`config.mk`:
```
export PLATFORM = asap7
export DESIGN_NAME = mdio_master
export DESIGN_NICKNAME = d
export VERILOG_FILES = /design/src/rtl/mdio_master.sv
export SDC_FILE = /design/constraint.sdc
export NUM_CORES = 1
export LEC_CHECK = 0
export ABC_AREA = 1
export BUFFER_PORTS_ARGS = -buffer_cell BUFx2_ASAP7_75t_R
export CORE_MARGIN = 0.75
export CORE_UTILIZATION = 39
export CORNER = BC
export CTS_BUF_LIST = BUFx2_ASAP7_75t_R
export CTS_CLUSTER_DIAMETER = 20
export DETAILED_ROUTE_END_ITERATION = 10
export SLEW_MARGIN = 10
export SYNTH_ARGS = -nofsm -noshare
export SYNTH_HDL_FRONTEND = slang
export SYNTH_SLANG_ARGS = --single-unit
```
`constraint.sdc`:
```
# times in ps, capacitances in fF
create_clock -name clk -period 565 [get_ports clk]
set_clock_uncertainty 20 [all_clocks]
set_input_delay 28.25 -clock clk [delete_from_list [all_inputs] [get_ports clk]]
set_output_delay 28.25 -clock clk [all_outputs]
set_load 2 [all_outputs]
```
`src/rtl/mdio_master.sv`:
```
// Clause 22 MDIO management initiator: serialises one read/write frame per command on MDC/MDIO.
// Optional build macro MDIO_PREAMBLE_SUPPRESS_EN adds cmd_nopre to skip the 32-bit preamble per command.
module mdio_master #(
  parameter int CLK_DIV       = 4,
  parameter int PREAMBLE_BITS = 32
) (
  input  logic        clk,
  input  logic        reset,
  input  logic        cmd_valid,
  output logic        cmd_ready,
  input  logic        cmd_write,
  input  logic [4:0]  cmd_phyad,
  input  logic [4:0]  cmd_regad,
  input  logic [15:0] cmd_wdata,
`ifdef MDIO_PREAMBLE_SUPPRESS_EN
  input  logic        cmd_nopre,
`endif
  output logic        rsp_valid,
  output logic [15:0] rsp_rdata,
  output logic        rsp_err,
  output logic        busy,
  output logic        mdc,
  output logic        mdio_o,
  output logic        mdio_t,
  input  logic        mdio_i
);

  localparam int              DIV_W    = $clog2(CLK_DIV) + 1;
  localparam logic [DIV_W-1:0] DIV_LAST = DIV_W'(CLK_DIV - 1);
  localparam logic [5:0]      PRE_LAST = 6'(PREAMBLE_BITS - 1);

  typedef enum logic [2:0] {
    S_IDLE,
    S_PRE,
    S_HDR,
    S_TA,
    S_DATA,
    S_REL
  } state_t;

  state_t            state, state_nx;
  logic [DIV_W-1:0]  div_cnt, div_cnt_nx;
  logic              high_half, high_half_nx;
  logic [5:0]        bit_cnt, bit_cnt_nx;
  logic              write_q, write_nx;
  logic [4:0]        phyad_q, phyad_nx;
  logic [4:0]        regad_q, regad_nx;
  logic [15:0]       wdata_q, wdata_nx;
  logic [15:0]       rx_shift, rx_shift_nx;
  logic              ta_err, ta_err_nx;

  logic              cmd_ready_nx, busy_nx, mdc_nx, mdio_o_nx, mdio_t_nx;
  logic              rsp_valid_nx, rsp_err_nx;
  logic [15:0]       rsp_rdata_nx;
  logic              start_nopre;

`ifdef MDIO_PREAMBLE_SUPPRESS_EN
  assign start_nopre = cmd_nopre;
`else
  assign start_nopre = 1'b0;
`endif

  // Pad drive {mdio_t, mdio_o} for the bit selected by state and remaining-bit index.
  // Bit indices count down, so the index doubles as the MSB-first position in each field.
  function automatic logic [1:0] frame_drive(input state_t st, input logic [3:0] idx,
                                             input logic wr, input logic [4:0] pa,
                                             input logic [4:0] ra, input logic [15:0] wd);
    logic [13:0] hdr;
    hdr = {2'b01, (wr ? 2'b01 : 2'b10), pa, ra};
    frame_drive = 2'b11;
    case (st)
      S_PRE:   frame_drive = 2'b01;
      S_HDR:   frame_drive = {1'b0, hdr[idx]};
      S_TA:    if (wr) frame_drive = {1'b0, idx[0]};
      S_DATA:  if (wr) frame_drive = {1'b0, wd[idx]};
      default: frame_drive = 2'b11;
    endcase
  endfunction

  always_ff @(posedge clk) begin
    if (reset) begin
      state     <= S_IDLE;
      div_cnt   <= '0;
      high_half <= 1'b0;
      bit_cnt   <= '0;
      write_q   <= 1'b0;
      phyad_q   <= '0;
      regad_q   <= '0;
      wdata_q   <= '0;
      rx_shift  <= '0;
      ta_err    <= 1'b0;
      cmd_ready <= 1'b0;
      busy      <= 1'b0;
      mdc       <= 1'b0;
      mdio_o    <= 1'b1;
      mdio_t    <= 1'b1;
      rsp_valid <= 1'b0;
      rsp_rdata <= '0;
      rsp_err   <= 1'b0;
    end else begin
      state     <= state_nx;
      div_cnt   <= div_cnt_nx;
      high_half <= high_half_nx;
      bit_cnt   <= bit_cnt_nx;
      write_q   <= write_nx;
      phyad_q   <= phyad_nx;
      regad_q   <= regad_nx;
      wdata_q   <= wdata_nx;
      rx_shift  <= rx_shift_nx;
      ta_err    <= ta_err_nx;
      cmd_ready <= cmd_ready_nx;
      busy      <= busy_nx;
      mdc       <= mdc_nx;
      mdio_o    <= mdio_o_nx;
      mdio_t    <= mdio_t_nx;
      rsp_valid <= rsp_valid_nx;
      rsp_rdata <= rsp_rdata_nx;
      rsp_err   <= rsp_err_nx;
    end
  end

  always_comb begin
    state_nx     = state;
    div_cnt_nx   = div_cnt;
    high_half_nx = high_half;
    bit_cnt_nx   = bit_cnt;
    write_nx     = write_q;
    phyad_nx     = phyad_q;
    regad_nx     = regad_q;
    wdata_nx     = wdata_q;
    rx_shift_nx  = rx_shift;
    ta_err_nx    = ta_err;
    cmd_ready_nx = cmd_ready;
    busy_nx      = busy;
    mdc_nx       = mdc;
    rsp_valid_nx = 1'b0;
    rsp_rdata_nx = rsp_rdata;
    rsp_err_nx   = rsp_err;

    case (state)
      S_IDLE: begin
        cmd_ready_nx = 1'b1;
        busy_nx      = 1'b0;
        mdc_nx       = 1'b0;
        if (cmd_valid && cmd_ready) begin
          write_nx     = cmd_write;
          phyad_nx     = cmd_phyad;
          regad_nx     = cmd_regad;
          wdata_nx     = cmd_wdata;
          rx_shift_nx  = '0;
          ta_err_nx    = 1'b0;
          div_cnt_nx   = '0;
          high_half_nx = 1'b0;
          state_nx     = start_nopre ? S_HDR : S_PRE;
          bit_cnt_nx   = start_nopre ? 6'd13 : PRE_LAST;
          cmd_ready_nx = 1'b0;
          busy_nx      = 1'b1;
        end
      end

      default: begin
        if (div_cnt == DIV_LAST) begin
          div_cnt_nx = '0;
          if (!high_half) begin
            // Rising MDC: the responder's bit has been stable for the whole low half.
            high_half_nx = 1'b1;
            mdc_nx       = 1'b1;
            if (!write_q && state == S_TA && bit_cnt == 6'd0) ta_err_nx = mdio_i;
            if (!write_q && state == S_DATA) rx_shift_nx = {rx_shift[14:0], mdio_i};
          end else begin
            high_half_nx = 1'b0;
            mdc_nx       = 1'b0;
            if (bit_cnt != 6'd0) begin
              bit_cnt_nx = bit_cnt - 6'd1;
            end else begin
              case (state)
                S_PRE:  begin state_nx = S_HDR;  bit_cnt_nx = 6'd13; end
                S_HDR:  begin state_nx = S_TA;   bit_cnt_nx = 6'd1;  end
                S_TA:   begin state_nx = S_DATA; bit_cnt_nx = 6'd15; end
                S_DATA: begin state_nx = S_REL;  bit_cnt_nx = 6'd0;  end
                default: begin
                  state_nx     = S_IDLE;
                  rsp_valid_nx = 1'b1;
                  rsp_rdata_nx = write_q ? 16'h0000 : rx_shift;
                  rsp_err_nx   = ~write_q & ta_err;
                end
              endcase
            end
          end
        end else begin
          div_cnt_nx = div_cnt + DIV_W'(1);
        end
      end
    endcase

    {mdio_t_nx, mdio_o_nx} = frame_drive(state_nx, bit_cnt_nx[3:0], write_nx,
                                         phyad_nx, regad_nx, wdata_nx);
  end

endmodule

```
Word level (Yosys, flattened, before mapping). Cells that the tools add are included.

Bitwise operators: 7. Muxes and demuxes: 48. Reductions and logical operators: 21. Add/subtract/negate cells: 2. Equality and inequality tests: 11. Order comparisons: 1.

Operator list (number): $mux 16 (8); $mux 6 (5); $mux 3 (8); $pmux 6 s4 (1); $mux 5 (4); $eq 3x2->1 const B (5); $mux 1 (15); $pmux 3 s4 (1); $reduce_and 4->1 (3); $reduce_bool 6->1 (2); $bmux 1 s4 (2); $pmux 2 s4 (1); $reduce_bool 2->1 (4); $eq 3x1->1 const B (2); $eq 3x3->1 const B (2); $logic_not 6->1 (1); $mux 2 (3); $not 1->1 (6); $sub 6x1->6 const B (1); $lt 4x5->1 const B (1); $reduce_and 5->1 (1); $reduce_or 5->1 (1); $logic_and 1x1->1 (4); $reduce_or 4->1 (1); 8 further kinds (8).

Output and inout bits: 23. Logic and storage cells: 109. Bits of input ports: 31. Bits in registers: 80.

Logic depth before layout (Yosys ltp). Gate-level depths: netlist of run 1.

Depth after elaboration: 10. Gate-level depth with buffers: 14.

Least setup slack after synthesis of run 1. Ideal clock, no wire load.

Path type: reg-to-reg. From: register div_cnt[0]. To: register mdio_o. Path buffers: 1. Setup time: 14.0 ps. Arrival time: 243.1 ps. Setup slack: 287.8 ps. Stages on the path, launching flop included: 13. Cell sequence: DFFHQNx1 NOR2x2 NAND3x2 NOR2x1 NAND2x1 AOI21x1 BUFx6f AND2x2 OAI21x1 OAI21x1 OAI21x1 OAI21x1 NAND3x1.

Word-level cells in the longest chain between the ends: 7. Elaborated cells on any way between the ends: 16.

Ends and longest elaborated chain: start, declared (line 42) `logic [DIV_W-1:0] div_cnt, div_cnt_nx;`; start signal, assigned (line 102) `div_cnt <= div_cnt_nx;`; $eq 3x2->1 (*) (line 162) `if (div_cnt == DIV_LAST) begin`; $mux 6 (line 162); $mux 6 (line 140) `case (state)`; $bmux 1 s4 (line 75) `S_DATA: if (wr) frame_drive = {1'b0, wd[idx]};`; $mux 1 (not written as such) (line 75); $mux 2 (line 75); $pmux 2 s4 (*) (line 71) `case (st)`; end signal, assigned (line 114) `mdio_o <= mdio_o_nx;`; end, declared (line 23) `output logic mdio_o,`.

Mark *: on every way between the ends. The rest lies on a longest branch, timed or not. The select of a mux whose other input is x is not followed. A chain may end at the register's enable or synchronous reset.

Final worst setup path of run 1.
From: register state[2]. To: register rx_shift[6].

Word-level cells in the longest chain between the ends: 4. Elaborated cells on any way between the ends: 9.

Ends and longest elaborated chain: start, declared (line 41) `state_t state, state_nx;`; start signal, assigned (line 101) `state <= state_nx;`; $eq 3x3->1 (line 169) `if (!write_q && state == S_DATA) rx_shift_nx = {rx_shift[14:0], mdio_i};`; $logic_and 1x1->1 (line 169); $reduce_bool 2->1 (no line); $reduce_and 4->1 (no line); end signal, assigned (line 109) `rx_shift <= rx_shift_nx;`; end, declared (line 49) `logic [15:0] rx_shift, rx_shift_nx;`.

Parallel ways exist; a longest one is shown, timed or not.

==> run summary, run 1 <==
Area growth, synth to finish - 16.48%
GPL Wtd Cong - 0.5427
TritonCTS Buffers - 9
Iteration-0 DRC Markers - 103
Dominant cell type by area after synthesis - DFFHQNx1
Largest family of logic cells by synthesized area - simple AND/OR/NAND/NOR gates
Top cell type's share of synthesized area - 36.78%
Inserted Diodes - 0
First-pass GRT wire length - 1965 um
Die height - 14.25 um
# IOs - 54
Max-cap viol count - 0
Number of global-route vias before repair - 4,419
Reg2reg setup slack - 219 ps
Area fraction in compound gates after synthesis - 24.74%
Via density - 6.109
Mapped Cells - 529
Async set or reset register ratio after synthesis - 0%
Worst-path clk slew - 30 ps
Num rows - 47
TritonCTS Sinks - 80
Relative slew slack - 28.60%
Layout cell share with drive strength beyond 1 - 32.07%
TNS Setup - 0 ps
Max incr delay on CP - 65 ps
CTS tree - done
Drt wl/cell - 1.591 um
H-tree depth - 3
GRT Total Usage - 7.266%
Post-synthesis register bit count - 80
Synth Flop Type - DFFHQNx1
Worst-skew pair later-pin latency - 50 ps
Final setup violation count - 0
Synthesized net count - 560
Post-CTS Setup Inserts - 0
Die width - 14.25 um
Drt total wl - 1157 um
Most numerous cell on the critical path - AO21x1
Netlist cell types - 30
Fillcell total - 877
Max clock buf depth - 2
Simple-Gate Fraction of Synth Area - 28.32%
Register area share after synthesis - 36.78%
Clock Tree Root - BUFx2
Worst Tran Pin Value - 228.5 ps
Largest net degree at the start of global routing - 46
Mapped Avg Cell Area - 0.1199 sq um
Non-filler cells, final - 727
Die Area - 203.1 sq um
Final Hold Viols - 0
Initial Utilization - 39.22%
XOR/XNOR Fraction of Synth Area - 0.7586%
Pleak - 43.44 nW
Final Max Slew Viols - 0
Worst Setup Start Kind - register
Core Box Area - 161.7 sq um
Post-route clock period utilization - 61.31%
Kind of critical path - reg2reg
Crit-path cells - NAND2x2 -> NOR2x2 -> NAND2x1 -> INVx1 -> BUFx3 -> AO21x1 -> AND2x2 -> INVx2 -> AO21x1 -> OA211x2
Residual DRC - 0
CP arrival - 367 ps
RSZ-0062 raised after global routing - false
Core Util, Final - 45.68%
Top cells by area, synth - DFFHQNx1, NOR2x1, AO21x1, OAI21x1, NAND2x1
Post-route antenna net violation count - 0
Dpl cells - 651
Fmax - 2.887 GHz
Min cycle time layout - 346.4 ps
Worst EP required - 586 ps
Crit path max-delay cell type - DFFHQNx1
Synthesized area - 63.42 sq um
Tightest Hold Check Type - in2reg
Routed vias - 4,441
Cts hold-fix bufs - 59
PortBufs - 53
First drt pass iteration count - 4
Peak fanout along the critical path - 21
Nets - 659
Outcome - completed
Power Dens Cells - 6871 nW/um^2
Post_cts resized - 0
VDD IR max - 1387 uV
DP HPWL - 816.7 um
Final global-route overflow total - 0
Area share of fa/ha/maj cells after synthesis - 0%
Crit. End Element - register
Hold WS - 2.156 ps
Yosys Warn Count - 1
cell usage after synthesis, types with 2 or more instances:
cell / instances
OA21x2: 12
AND3x1: 25
NOR2x2: 3
AOI211x1: 3
BUFx6f: 3
AND2x2: 21
NOR2x1: 82
INVx1: 73
OAI21x1: 36
NAND2x2: 2
DFFHQNx1: 80
AO21x1: 62
OA211x2: 21
NOR3x1: 2
XOR2x2: 3
BUFx2: 21
AND2x4: 2
NAND2x1: 44
NAND3x1: 5
AOI21x1: 15
BUFx3: 4
INVx2: 2
worst max-delay path: cells and delay by family (launching register included):
kind            cells  cell delay, ps
flops               1              65
buf+inv             3              65
simple gates        4             112
compound gates      3              64
state kept, by name, indices dropped and copies added (netlist names), 3 cells and up:
signal     flops
rsp_rdata     16
bit_cnt        6
div_cnt        3
wdata_q       16
phyad_q        5
rx_shift      16
regad_q        5
state          3
layout make-up:
cell class	count	area, sq um	area share, %
repair buffers	117	8.763	11.86
inverters	76	3.383	4.579
multi-input cells	344	34.13	46.20
well taps	94	2.741	3.710
clock buffers	9	0.6561	0.8881
clock inverters	7	0.8748	1.184
flip-flops and latches	80	23.33	31.58
logic make-up (layout without fill, tap and decap cells):
group / Yosys count / count (layout)
xor gates and xnor gates: 3 / 3
buffers and inverters: 105 / 209
DFF: 80 / 80
AOI/OAI and AO/OA: 150 / 150
and+or+nand+nor: 191 / 191
layout by cell type (no fill, tap or decap), drive strengths merged:
| cell | count |
|---|---|
| AOI21 | 15 |
| OR2 | 1 |
| XOR2 | 3 |
| OAI21 | 36 |
| DFFHQN | 80 |
| OR3 | 1 |
| NAND3 | 6 |
| AO32 | 1 |
| AOI211 | 3 |
| AND3 | 26 |
| NOR3 | 2 |
| INV | 82 |
| CKINVDC | 1 |
| NOR2 | 85 |
| AO21 | 62 |
| OA211 | 21 |
| AND2 | 23 |
| NAND2 | 46 |
| BUF | 126 |
| OA21 | 12 |
| OR4 | 1 |
stage by stage:
step / total power, mW / cell area (sq um) / setup slack [ps]
2_1_floorplan: 0.3735 / 63.42 / 287.8
5_1_grt: 0.5248 / 73.88 / 206.6
6_report: 0.5076 / 73.88 / 218.6
3_5_place_dp: 0.3891 / 67.97 / 222.5
3_3_place_gp: 0.3858 / 67.71 / 198.1
4_1_cts: 0.5108 / 73.80 / 220.6
path summary, 6_finish.rpt:
path                            startpoint           to  cells past startpoint
worst max-delay path              state[2]  rx_shift[6]                     10
worst min-delay path                 reset     state[2]                      2
worst max register to register    state[2]  rx_shift[6]                     10
worst min register to register  bit_cnt[5]   bit_cnt[5]                      2
report_power, final:
group / switching (mW) / internal (mW)
Sequential: 0.00760 / 0.230
Combinational: 0.0891 / 0.0622
Clock: 0.0866 / 0.0315
layer usage:
metal | wire (um) | GRT usage (%) | share of wire (%)
M7 | 0 | 0 | 0
M6 | 0 | 0 | 0
M5 | 32 | 2.208 | 2.8
M4 | 64 | 2.400 | 5.5
M3 | 577 | 14.80 | 50
M2 | 482 | 15.86 | 42
(Power assumes the default switching activity.)
==> run 2: changes to the inputs <==
- clock period: 565 -> 300 ps (I/O delays scaled with it)
==> run summary, run 2 (synthesized netlist as in run 1, its figures left out) <==
Stages on the worst setup path - 12
Largest net degree at the start of global routing - 56
Reg2reg setup slack - 8 ps
M4 wire length - 74 um
Crit. End Element - register
Final Max Slew Viols - 0
Initial Utilization - 39.22%
Core Box Area - 161.7 sq um
Leading cell types in the layout, fill and taps excluded - BUFx2, NOR2x1, DFFHQNx1
FF-to-FF Start - bit_cnt[0]
Residual DRC - 0
Inserted Diodes - 0
Layout cell share with drive strength beyond 1 - 39.43%
Nets - 726
Post-route clock period utilization - 97.22%
GRT Total Usage - 7.455%
Die width - 14.25 um
TritonCTS Sinks - 80
Peak fanout along the critical path - 26
Path depth of the worst reg2reg path - 12
Clock Tree Root - BUFx2
Crit-path cells - NAND2x2 -> NOR2x2 -> NAND3x1 -> NAND2x1 -> AOI21x1 -> BUFx6f -> XOR2x2 -> OAI21x1 -> NAND2x1 -> OAI21x1 -> OAI21x1 -> NAND3x1
Largest regs - rsp_rdata (16), rx_shift (16), wdata_q (16)
Design Area, Final - 79.32 sq um
# IOs - 54
Detail Route M3 WL - 593 um
Max clock buf depth - 2
WL M2 - 502 um
Worst-path clk slew - 34 ps
CP arrival - 310 ps
Routed vias - 4,774
Worst Setup Start Kind - register
Crit path max-delay cell type - DFFHQNx2
Max incr delay on CP - 55 ps
Power Dens Cells - 12,390 nW/um^2
Drt wl/cell - 1.514 um
First drt pass iteration count - 4
CP bufs+invs - 1
H-tree depth - 3
Number of global-route vias before repair - 4,641
Outcome - completed
CP delay by family, top - simple AND/OR/NAND/NOR gates
Hold Startpoint - cmd_phyad[2]
RR Endpoint - mdio_o
First-pass GRT wire length - 2037 um
Drt total wl - 1202 um
Die Area - 203.1 sq um
Setup WS pre-CTS - 13.83 ps
Most numerous cell on the critical path - OAI21x1
Max-cap viol count - 0
Kind of critical path - reg2reg
Post-Place Cell Area - 68.88 sq um
Core Util, Final - 49.04%
TNS Setup - 0 ps
Tightest Hold Check Type - in2reg
Final setup violation count - 0
Min cycle time layout - 291.6 ps
Area growth, synth to finish - 25.06%
Most common cell after layout, fill and taps aside - BUFx2
RSZ-0062 raised after global routing - false
VDD IR max - 3301 uV
Worst EP required - 318 ps
Final global-route overflow total - 0
Post-route antenna net violation count - 0
Pleak - 48.39 nW
PortBufs - 53
Iteration-0 DRC Markers - 154
Setup crit start - bit_cnt[0]
Worst-skew pair later-pin latency - 51 ps
Worst setup path endpoint - mdio_o
Worst Tran Pin Value - 110.8 ps
CTS tree - done
Hold WS - 6.191 ps
Num rows - 47
Via density - 6.013
Die height - 14.25 um
Relative slew slack - 65.38%
Fmax - 3.429 GHz
GPL Wtd Cong - 0.5624
Final Hold Viols - 0
TritonCTS Buffers - 9
DP HPWL - 801.8 um
Fin worst setup slack - 8.355 ps
==> run 2: worst min path at each step <==
stage | end | slack, ps | cells past startpoint
6_report | phyad_q[2] | 6 | 7
5_1_grt | phyad_q[2] | 3 | 7
4_1_cts | ta_err | 0.02 | 6
3_5_place_dp | phyad_q[2] | 15 | 3
3_3_place_gp | phyad_q[2] | 15 | 3
2_1_floorplan | phyad_q[2] | -0.5 | 2
==> run 2: timing repair <==
action	in CTS	in global routing
setup buffers	0	3
setup endpoints to repair	0	1
hold buffers	112	1
resized for setup	0	7
endpoints found under the hold margin	40	1
==> run 2: tightest hold or removal path: stages <==
cell and delay [ps]:
BUFx2 11, BUFx2 13, BUFx2 13, OAI21x1 10
BUFx2 12, NOR2x1 5, BUFx2 12
==> run 2: area by class of cell <==
type / count / area (sq um)
flip-flops and latches: 80 / 23.39
well taps: 94 / 2.741
repair buffers: 184 / 13.82
inverters: 76 / 3.383
clock inverters: 7 / 1.079
clock buffers: 9 / 0.6561
multi-input cells: 344 / 34.25
fillers: 875 / 82.41
==> run 2: where the power goes <==
part           internal [mW]  switching [mW]
Sequential             0.435          0.0123
Clock                 0.0598           0.163
Combinational          0.136           0.177
Total                  0.630           0.353
==> run 2: through the flow <==
stage               power, mW  cells
global placement       0.7303    662
floorplan              0.7033    529
global route            1.018    794
detailed placement     0.7314    662
finish                 0.9830    794
CTS                    0.9826    790
==> run 2: metal layers <==
layer	share of wire (%)	GRT usage, %
M2	42	16.77
M3	49	14.96
M4	6.2	2.400
M5	2.6	2.067
M6	0	0
M7	0	0
